## config.mk

```make
export PLATFORM = ihp-sg13g2
export DESIGN_NAME = hit_buffer_flat
export DESIGN_NICKNAME = d
export VERILOG_FILES = /design/src/rtl/hit_buffer_if.sv /design/src/rtl/hit_buffer.sv /design/src/flat_wrapper.sv
export SDC_FILE = /design/constraint.sdc
export NUM_CORES = 2
export LEC_CHECK = 0
export BUFFER_PORTS_ARGS = -buffer_cell sg13g2_buf_2
export CORE_ASPECT_RATIO = 0.8
export CORE_MARGIN = 18
export CORE_UTILIZATION = 33
export CTS_CLUSTER_DIAMETER = 40
export DETAILED_ROUTE_END_ITERATION = 6
export GPL_ROUTABILITY_DRIVEN = 0
export PLACE_DENSITY = 0.52
export SLEW_MARGIN = 40
export SYNTH_ARGS = -nofsm -noshare
export SYNTH_HDL_FRONTEND = slang
export SYNTH_SLANG_ARGS = --single-unit
```

## constraint.sdc

```tcl
create_clock -name clk -period 4.1 [get_ports clk]
set_clock_uncertainty 0.05 [all_clocks]
set_input_delay 0.41 -clock clk [delete_from_list [all_inputs] [get_ports clk]]
set_output_delay 0.41 -clock clk [all_outputs]
set_load 0.02 [all_outputs]
```

## src/rtl/hit_buffer_if.sv

```systemverilog
// hit_buffer_if: R18 input bundle, serialized hit stream and status for hit_buffer.
// The slave modport is the buffer itself; the master modport is the rasterizer /
// downstream environment that drives bundles and accepts hits.
interface hit_buffer_if #(
    parameter int SIGFIG  = 24,
    parameter int AXIS    = 3,
    parameter int COLORS  = 3,
    parameter int SAMPLES = 2,
    parameter int DEPTH   = 16
);
    localparam int LANE_W = (SAMPLES > 1) ? $clog2(SAMPLES) : 1;
    localparam int OCC_W  = $clog2(DEPTH) + 1;

    logic signed [SIGFIG-1:0] hit_R18S   [SAMPLES][AXIS];
    logic        [SIGFIG-1:0] color_R18U [COLORS];
    logic        [SAMPLES-1:0] hit_valid_R18H;

    logic signed [SIGFIG-1:0] zhit_S     [AXIS];
    logic        [SIGFIG-1:0] zcolor_U   [COLORS];
    logic        [LANE_W-1:0] zlane_U;
    logic                     zvalid_H;
    logic                     zready_H;

    logic                     halt_RnnnnL;
    logic        [OCC_W-1:0]  occupancy_U;
    logic                     overflow_err_H;

    modport master (
        output hit_R18S, color_R18U, hit_valid_R18H, zready_H,
        input  zhit_S, zcolor_U, zlane_U, zvalid_H,
        input  halt_RnnnnL, occupancy_U, overflow_err_H
    );

    modport slave (
        input  hit_R18S, color_R18U, hit_valid_R18H, zready_H,
        output zhit_S, zcolor_U, zlane_U, zvalid_H,
        output halt_RnnnnL, occupancy_U, overflow_err_H
    );
endinterface

```

## src/rtl/hit_buffer.sv

```systemverilog
// hit_buffer: elastic FIFO of R18 sample-test bundles. Every bundle with at least
// one valid lane is stored whole; the head bundle is then drained one valid lane
// per cycle (ascending lane order) onto a ready/valid stream. A registered,
// active-low halt throttles the rasterizer early enough that SLACK in-flight
// bundles still fit; anything beyond that is dropped and flagged sticky.
module hit_buffer #(
    parameter int SIGFIG  = 24,
    parameter int RADIX   = 10,
    parameter int AXIS    = 3,
    parameter int COLORS  = 3,
    parameter int SAMPLES = 2,
    parameter int DEPTH   = 16,
    parameter int SLACK   = 8
) (
    input  logic          clk,
    input  logic          rst,
    hit_buffer_if.slave   bus
);
    localparam int LANE_W = (SAMPLES > 1) ? $clog2(SAMPLES) : 1;
    localparam int PTR_W  = $clog2(DEPTH);
    localparam int OCC_W  = PTR_W + 1;
    localparam logic [OCC_W-1:0] FULL_LEVEL = OCC_W'(DEPTH);
    localparam logic [OCC_W-1:0] HALT_LEVEL = OCC_W'(DEPTH - SLACK);

    // Parameter sanity: fraction bits must fit in the word, and the pointer
    // arithmetic relies on DEPTH being a power of two.
    if (RADIX >= SIGFIG || DEPTH < 4 || (DEPTH & (DEPTH - 1)) != 0 ||
        SLACK < 1 || SLACK >= DEPTH) begin : g_bad_params
        $error("hit_buffer: illegal parameter combination");
    end

    logic signed [SIGFIG-1:0]  hit_mem   [DEPTH][SAMPLES][AXIS];
    logic        [SIGFIG-1:0]  color_mem [DEPTH][COLORS];
    logic        [SAMPLES-1:0] mask_mem  [DEPTH];

    logic [PTR_W-1:0]   wr_ptr;
    logic [PTR_W-1:0]   rd_ptr;
    logic [OCC_W-1:0]   occupancy;
    logic [OCC_W-1:0]   occupancy_next;
    logic [SAMPLES-1:0] done;
    logic               halt_q;
    logic               overflow_q;

    logic [SAMPLES-1:0] remaining;
    logic [SAMPLES-1:0] lane_onehot;
    logic [LANE_W-1:0]  cur_lane;
    logic               lane_found;
    logic               push;
    logic               full;
    logic               xfer;
    logic               pop;
    logic               push_acc;

    assign push      = |bus.hit_valid_R18H;
    assign full      = (occupancy == FULL_LEVEL);
    assign remaining = mask_mem[rd_ptr] & ~done;
    assign xfer      = bus.zvalid_H & bus.zready_H;
    assign pop       = xfer & ((remaining & ~lane_onehot) == '0);
    assign push_acc  = push & (~full | pop);
    assign occupancy_next = occupancy + OCC_W'(push_acc) - OCC_W'(pop);

    // Pick the lowest-index lane of the head bundle not yet sent downstream.
    always_comb begin
        cur_lane    = '0;
        lane_onehot = '0;
        lane_found  = 1'b0;
        for (int s = 0; s < SAMPLES; s++) begin
            if (remaining[s] && !lane_found) begin
                lane_found     = 1'b1;
                cur_lane       = LANE_W'(s);
                lane_onehot[s] = 1'b1;
            end
        end
    end

    // Present the head bundle's current lane; data is don't-care when empty.
    always_comb begin
        for (int a = 0; a < AXIS; a++) begin
            bus.zhit_S[a] = hit_mem[rd_ptr][cur_lane][a];
        end
        for (int c = 0; c < COLORS; c++) begin
            bus.zcolor_U[c] = color_mem[rd_ptr][c];
        end
    end

    assign bus.zlane_U        = cur_lane;
    assign bus.zvalid_H       = (occupancy != '0);
    assign bus.occupancy_U    = occupancy;
    assign bus.halt_RnnnnL    = halt_q;
    assign bus.overflow_err_H = overflow_q;

    // Bundle storage: whole bundle (all lanes, mask, colour) written at the tail.
    always_ff @(posedge clk) begin
        if (push_acc && !rst) begin
            mask_mem[wr_ptr] <= bus.hit_valid_R18H;
            for (int s = 0; s < SAMPLES; s++) begin
                for (int a = 0; a < AXIS; a++) begin
                    hit_mem[wr_ptr][s][a] <= bus.hit_R18S[s][a];
                end
            end
            for (int c = 0; c < COLORS; c++) begin
                color_mem[wr_ptr][c] <= bus.color_R18U[c];
            end
        end
    end

    // Pointers, occupancy, per-head lane progress, halt and sticky overflow.
    always_ff @(posedge clk) begin
        if (rst) begin
            wr_ptr     <= '0;
            rd_ptr     <= '0;
            occupancy  <= '0;
            done       <= '0;
            halt_q     <= 1'b1;
            overflow_q <= 1'b0;
        end else begin
            if (push_acc) begin
                wr_ptr <= wr_ptr + 1'b1;
            end
            if (pop) begin
                rd_ptr <= rd_ptr + 1'b1;
                done   <= '0;
            end else if (xfer) begin
                done   <= done | lane_onehot;
            end
            occupancy  <= occupancy_next;
            halt_q     <= (occupancy_next < HALT_LEVEL);
            overflow_q <= overflow_q | (push & full & ~pop);
        end
    end
endmodule

```

## src/flat_wrapper.sv

```systemverilog
// flat-port wrapper written by rule: the top's interface ports become plain ports
module hit_buffer_flat 
#(
    parameter int SIGFIG  = 24,
    parameter int RADIX   = 10,
    parameter int AXIS    = 3,
    parameter int COLORS  = 3,
    parameter int SAMPLES = 2,
    parameter int DEPTH   = 16,
    parameter int SLACK   = 8
)
  (clk, rst, bus_hit_R18S, bus_color_R18U, bus_hit_valid_R18H, bus_zready_H, bus_zhit_S, bus_zcolor_U, bus_zlane_U, bus_zvalid_H, bus_halt_RnnnnL, bus_occupancy_U, bus_overflow_err_H);
  hit_buffer_if #(.SIGFIG(SIGFIG), .AXIS(AXIS), .COLORS(COLORS), .SAMPLES(SAMPLES), .DEPTH(DEPTH)) bus_i ();
  input  logic clk;
  input  logic rst;
  input wire logic [$bits(bus_i.hit_R18S)-1:0] bus_hit_R18S;
  input wire logic [$bits(bus_i.color_R18U)-1:0] bus_color_R18U;
  input wire logic [$bits(bus_i.hit_valid_R18H)-1:0] bus_hit_valid_R18H;
  input wire logic [$bits(bus_i.zready_H)-1:0] bus_zready_H;
  output wire logic [$bits(bus_i.zhit_S)-1:0] bus_zhit_S;
  output wire logic [$bits(bus_i.zcolor_U)-1:0] bus_zcolor_U;
  output wire logic [$bits(bus_i.zlane_U)-1:0] bus_zlane_U;
  output wire logic [$bits(bus_i.zvalid_H)-1:0] bus_zvalid_H;
  output wire logic [$bits(bus_i.halt_RnnnnL)-1:0] bus_halt_RnnnnL;
  output wire logic [$bits(bus_i.occupancy_U)-1:0] bus_occupancy_U;
  output wire logic [$bits(bus_i.overflow_err_H)-1:0] bus_overflow_err_H;
  assign bus_i.hit_R18S = {>>{bus_hit_R18S}};
  assign bus_i.color_R18U = {>>{bus_color_R18U}};
  assign bus_i.hit_valid_R18H = bus_hit_valid_R18H;
  assign bus_i.zready_H = bus_zready_H;
  assign bus_zhit_S = {>>{bus_i.zhit_S}};
  assign bus_zcolor_U = {>>{bus_i.zcolor_U}};
  assign bus_zlane_U = bus_i.zlane_U;
  assign bus_zvalid_H = bus_i.zvalid_H;
  assign bus_halt_RnnnnL = bus_i.halt_RnnnnL;
  assign bus_occupancy_U = bus_i.occupancy_U;
  assign bus_overflow_err_H = bus_i.overflow_err_H;
  hit_buffer #(.SIGFIG(SIGFIG), .RADIX(RADIX), .AXIS(AXIS), .COLORS(COLORS), .SAMPLES(SAMPLES), .DEPTH(DEPTH), .SLACK(SLACK)) u_core (.clk(clk), .rst(rst), .bus(bus_i));
endmodule
```

Word-level counts from Yosys, hierarchy flattened --
Memories as Yosys holds them, arrays and structs flattened. A register that Yosys moved wholly into a read port is not among the register bits. Index checks and enable logic that the tools add are counted.
Storage, ports and cells: register bits 17, RAM bits 3488, bits of input ports 221, output and inout bits 153, memories 3
Cells by class: add/subtract/negate cells 4, order comparisons 2, eq/ne operators 1, muxes and demuxes 13, bitwise operators 15, reductions and logical operators 8
Memory list:
- u_core.hit_mem | depth 16, width 144, read ports 1, clocked after memory_dff 1, wr ports 1, RTL line hit_buffer.sv:32 | logic signed [SIGFIG-1:0] hit_mem [DEPTH][SAMPLES][AXIS];
- u_core.color_mem | depth 16, width 72, read ports 1, clocked after memory_dff 1, wr ports 1, RTL line hit_buffer.sv:33 | logic [SIGFIG-1:0] color_mem [DEPTH][COLORS];
- u_core.mask_mem | depth 16, width 2, read ports 1, clocked after memory_dff 1, wr ports 1, RTL line hit_buffer.sv:34 | logic [SAMPLES-1:0] mask_mem [DEPTH];
Operators by type and width (count):
- two-way mux 72 bit | 3
- two-way mux 4 bit | 6
- adder 4 x 1 -> 4 bit, second input constant | 2
- adder 5 x 1 -> 5 bit | 1
- AND 1 bit | 5
- equality test 5 bit, second input constant | 1
- < comparator 5 x 4 -> 1 bit, second input constant | 1
- nonzero test 5 bit | 1
- subtractor 5 x 1 -> 5 bit | 1
- AND 2 bit | 2
- two-way mux 1 bit | 4
- NOT 2 bit | 2
- OR reduction 2 bit | 2
- >= comparator 2 bit, second input constant | 1
- logical AND 1 bit | 2
- logical NOT 1 bit | 2
- logical NOT 2 bit | 1
- NOT 1 bit | 2
- NOT 1 -> 2 bit | 1
- OR 1 bit | 2
- OR 2 bit | 1

Depth between registers and ports, before layout --
depth in word-level cells 15, mapped depth 18

Least setup slack after synthesis --
Ideal clock, no wire load.
path kind register -> output, start point reg (tool-made name), end point out bus_zhit_S[47], arrival 1.658 ns, data required time 3.640 ns, setup slack 1.982 ns, cell stages (with the launch flop) 13, path buffers 5, cell sequence dfrbpq_1 > buf_8 > buf_16 > mux2_1 > nor2_1 > or4_2 > nand2_1 > nand3_1 > buf_2 > buf_2 > buf_2 > mux4_1 > mux2_1
RTL lines:
- to (decl) | RTL line flat_wrapper.sv:20 | output wire logic [$bits(bus_i.zhit_S)-1:0] bus_zhit_S;

==> results.sh <==
export IMPL_status="finished, violations left"
export IMPL_violations="fanout limit"
export IMPL_track_usage_pct=7.83
export IMPL_synth_distinct_cells=29
export IMPL_rsz0062_at_grt="no"
export IMPL_finalCritPeriodShare_pct=87.5
export IMPL_r2r_slack_ns=0.58
export IMPL_synth_cells=9460
export IMPL_num_vias=87900
export IMPL_start_kind="flip-flop"
export IMPL_grt_pass1_wl_mm=857
export IMPL_clockBufferDepth=5
export IMPL_die_area_um2=967000
export IMPL_syn_area_um2=296000
export IMPL_cts_htree_levels=7
export IMPL_ys_top_cells_by_count="mux2_1 (3,577), dfrbpq_1 (3,509), mux4_1 (1,075)"
export IMPL_p_sw_share_pct=19.0
export IMPL_path_class="flip-flop to output pin"
export IMPL_peakVddDrop_mv=6.67
export IMPL_leakagePower_nw=35400
export IMPL_seq_area_frac_synth_pct=58.1
export IMPL_synth_top_cell_area_share_pct=58.1
export IMPL_area_growth_pct=26.7
export IMPL_timing_final_max_slew_violations=0
export IMPL_tightest_slew_ns=0.860
export IMPL_drc=0
export IMPL_cts_tree="done"
export IMPL_synth_ff_type="dfrbpq_1"
export IMPL_fin_crit_ns=3.59
export IMPL_multiInputGateArea_um2=107000
export IMPL_relSlewSlack_pct=65.7
export IMPL_crit_path_end_kind="output pin"
export IMPL_post_drt_via_cell_ratio=5.68
export IMPL_die_h_um=883
export IMPL_grt_max_degree=17
export IMPL_dp_hpwl_mm=436
export IMPL_final_core_util_pct=42.0
export IMPL_powerDensity_nw_per_um2=340
export IMPL_dr_pass1_iters=5
export IMPL_yosysWarnings=1
export IMPL_first_iter_violations=2835
export IMPL_fp_dieW_mm=1.10
export IMPL_tap_cells=0
export IMPL_power_frac_comb_pct=14.0
export IMPL_synthTopCellsByArea="dfrbpq_1 (58%), mux2_1 (22%), mux4_1 (14%)"
export IMPL_clk_pin_slew_ns=0.02
export IMPL_max_freq_mhz=279
export IMPL_core_area_um2=892000
export IMPL_postSynthAreaPerCell_um2=31.3
export IMPL_finalSetupViolCount=0
export IMPL_drive_gt1_share_pct=13.1
export IMPL_ys_seq_elements=3509
export IMPL_power_share_clock_pct=41.6
export IMPL_yosysTopAreaCell="dfrbpq_1"
export IMPL_gr_total_overflow=0
export IMPL_placementRows=223
export IMPL_critPathArrivalTime_ns=3.13
export IMPL_p_sw_w=0.0243
export IMPL_yosys_cell_count_top_type="mux2_1"
export IMPL_postCtsSetupBuffers=0
export IMPL_final_hold_viol_count=0
export IMPL_grt_pass1_vias=100000
export IMPL_required_ns=3.64
export IMPL_antenna_found_initial=62
export IMPL_cts_root_buf="buf_16"
export IMPL_boundaryPins=374
export IMPL_reg2reg_depth=13
export IMPL_totalWireLength_mm=598
export IMPL_portBuffers=373
export IMPL_final_nets=15100
export IMPL_regArea_um2=172000
export IMPL_worstPathMaxFanout=8
export IMPL_cap_viol_max_count=0
export IMPL_p_seq_share_pct=44.4
export IMPL_clk_latency_ns=0.59
export IMPL_start_util_pct=33.2
export IMPL_r2r_end="u_core.hit_mem[2][136]"
export IMPL_p_int_w=0.103
export IMPL_setup_tns_final_ns=0
export IMPL_drv_fanout=7
export IMPL_cts_sinks=3509
export IMPL_cts_made_buffers=950
export IMPL_min_path_type="flip-flop to flip-flop"
export IMPL_crit_path_end="bus_zcolor_U[60]"
export IMPL_n_fill_cell=50300
export IMPL_drtAntennaViolNets=0
export IMPL_routedWlPerCell_um=38.7
flip-flops by register name (all words and copies together), names as in the netlist, named ones only:
register,cells
u_core.hit_mem,2304
u_core.color_mem,1152
u_core.mask_mem,32
u_core.bus.occupancy_U,5
u_core.rd_ptr,4
u_core.wr_ptr,4
u_core.done,2
u_core.bus.halt_RnnnnL,1
u_core.bus.overflow_err_H,1
worst min path at each step:
stage	from	end	cells after the start
floorplan	u_core.done[1]	u_core.done[1]	1
global placement	u_core.hit_mem[6][69]	u_core.hit_mem[6][69]	1
detailed placement	u_core.hit_mem[14][66]	u_core.hit_mem[14][66]	1
CTS	bus_hit_R18S[98]	u_core.hit_mem[0][98]	3
global route	bus_hit_R18S[48]	u_core.hit_mem[15][48]	3
finish	u_core.hit_mem[1][38]	u_core.hit_mem[1][38]	1
placed cells by master, fill, tap and decap left out, drive strengths merged, types with 13 or more instances in the layout:
cell type / instances
tiehi: 3509
o21ai: 13
nand3: 16
mux2: 3577
dlygate4sd3: 222
nand2: 17
nand2b: 14
mux4: 1075
dfrbpq: 3509
nor2: 30
inv: 386
antennanp: 20
buf: 3028
per-stage QoR:
step | setup WS, ns | hold WS (ns) | power [W] | area [um^2] | instances
final | 0.514 | 0.262 | 0.127 | 375000 | 15500
after global routing | 0.00350 | 0.0174 | 0.131 | 375000 | 15500
after CTS | 0.00424 | 0.00656 | 0.128 | 375000 | 15500
after detailed placement | 0.392 | 0.259 | 0.0750 | 320000 | 13700
after global placement | 0.430 | 0.258 | 0.0750 | 320000 | 13700
after floorplan | 1.98 | 0.220 | 0.0694 | 322000 | 13000
what timing repair did:
action	in CTS	in global routing
gates cloned	0	0
setup endpoints to repair	63	62
endpoints found under the hold margin	2372	0
gates resized for setup	75	37
hold buffers	222	0
per-layer routing:
metal / wire length, um / vias up / track usage, %
Metal5: 411 / - / 0
Metal4: 3130 / 52 / 0.0334
Metal3: 291000 / 396 / 14.1
Metal2: 304000 / 40100 / 17.5
Metal1: - / 47400 / -
critical path: stages, from the launching register on:
cell	delay [ns]
dfrbpq_1	0.29
buf_1	0.20
buf_2	0.22
buf_1	0.29
buf_2	0.27
buf_2	0.25
buf_1	0.31
mux4_1	0.34
mux4_1	0.23
buf_2	0.11
power groups by stage:
| stage | logic (W) | registers [W] | clock network (W) |
|---|---|---|---|
| finish | 0.0178 | 0.0566 | 0.0530 |
| global route | 0.0194 | 0.0571 | 0.0550 |
| CTS | 0.0183 | 0.0567 | 0.0533 |
| detailed placement | 0.0180 | 0.0570 | 0 |
| global placement | 0.0180 | 0.0570 | 0 |
| floorplan | 0.0132 | 0.0561 | 0 |
cell type report:
class                   count  share of cell area [%]
flip-flops and latches   3509                    45.8
clock inverters           377                   0.723
diodes                     20                  0.0290
inverters                   9                  0.0145
repair buffers           2117                    5.09
tie cells                3509                    6.79
multi-input cells        4805                    28.6
clock buffers            1133                    12.9
logic make-up (layout without fill, tap and decap cells):
group	Yosys count	in the layout	share of synthesized area, %
AOI/OAI and AO/OA	26	26	0.0809
xor gates and xnor gates	11	11	0.0539
buffers and inverters	1145	3636	5.72
DFF	3509	3509	58.1
muxes	4652	4652	35.7
other	1	3529	0.00245
and+or+nand+nor	116	116	0.346
Note: power is estimated with default switching activity, not from simulation.
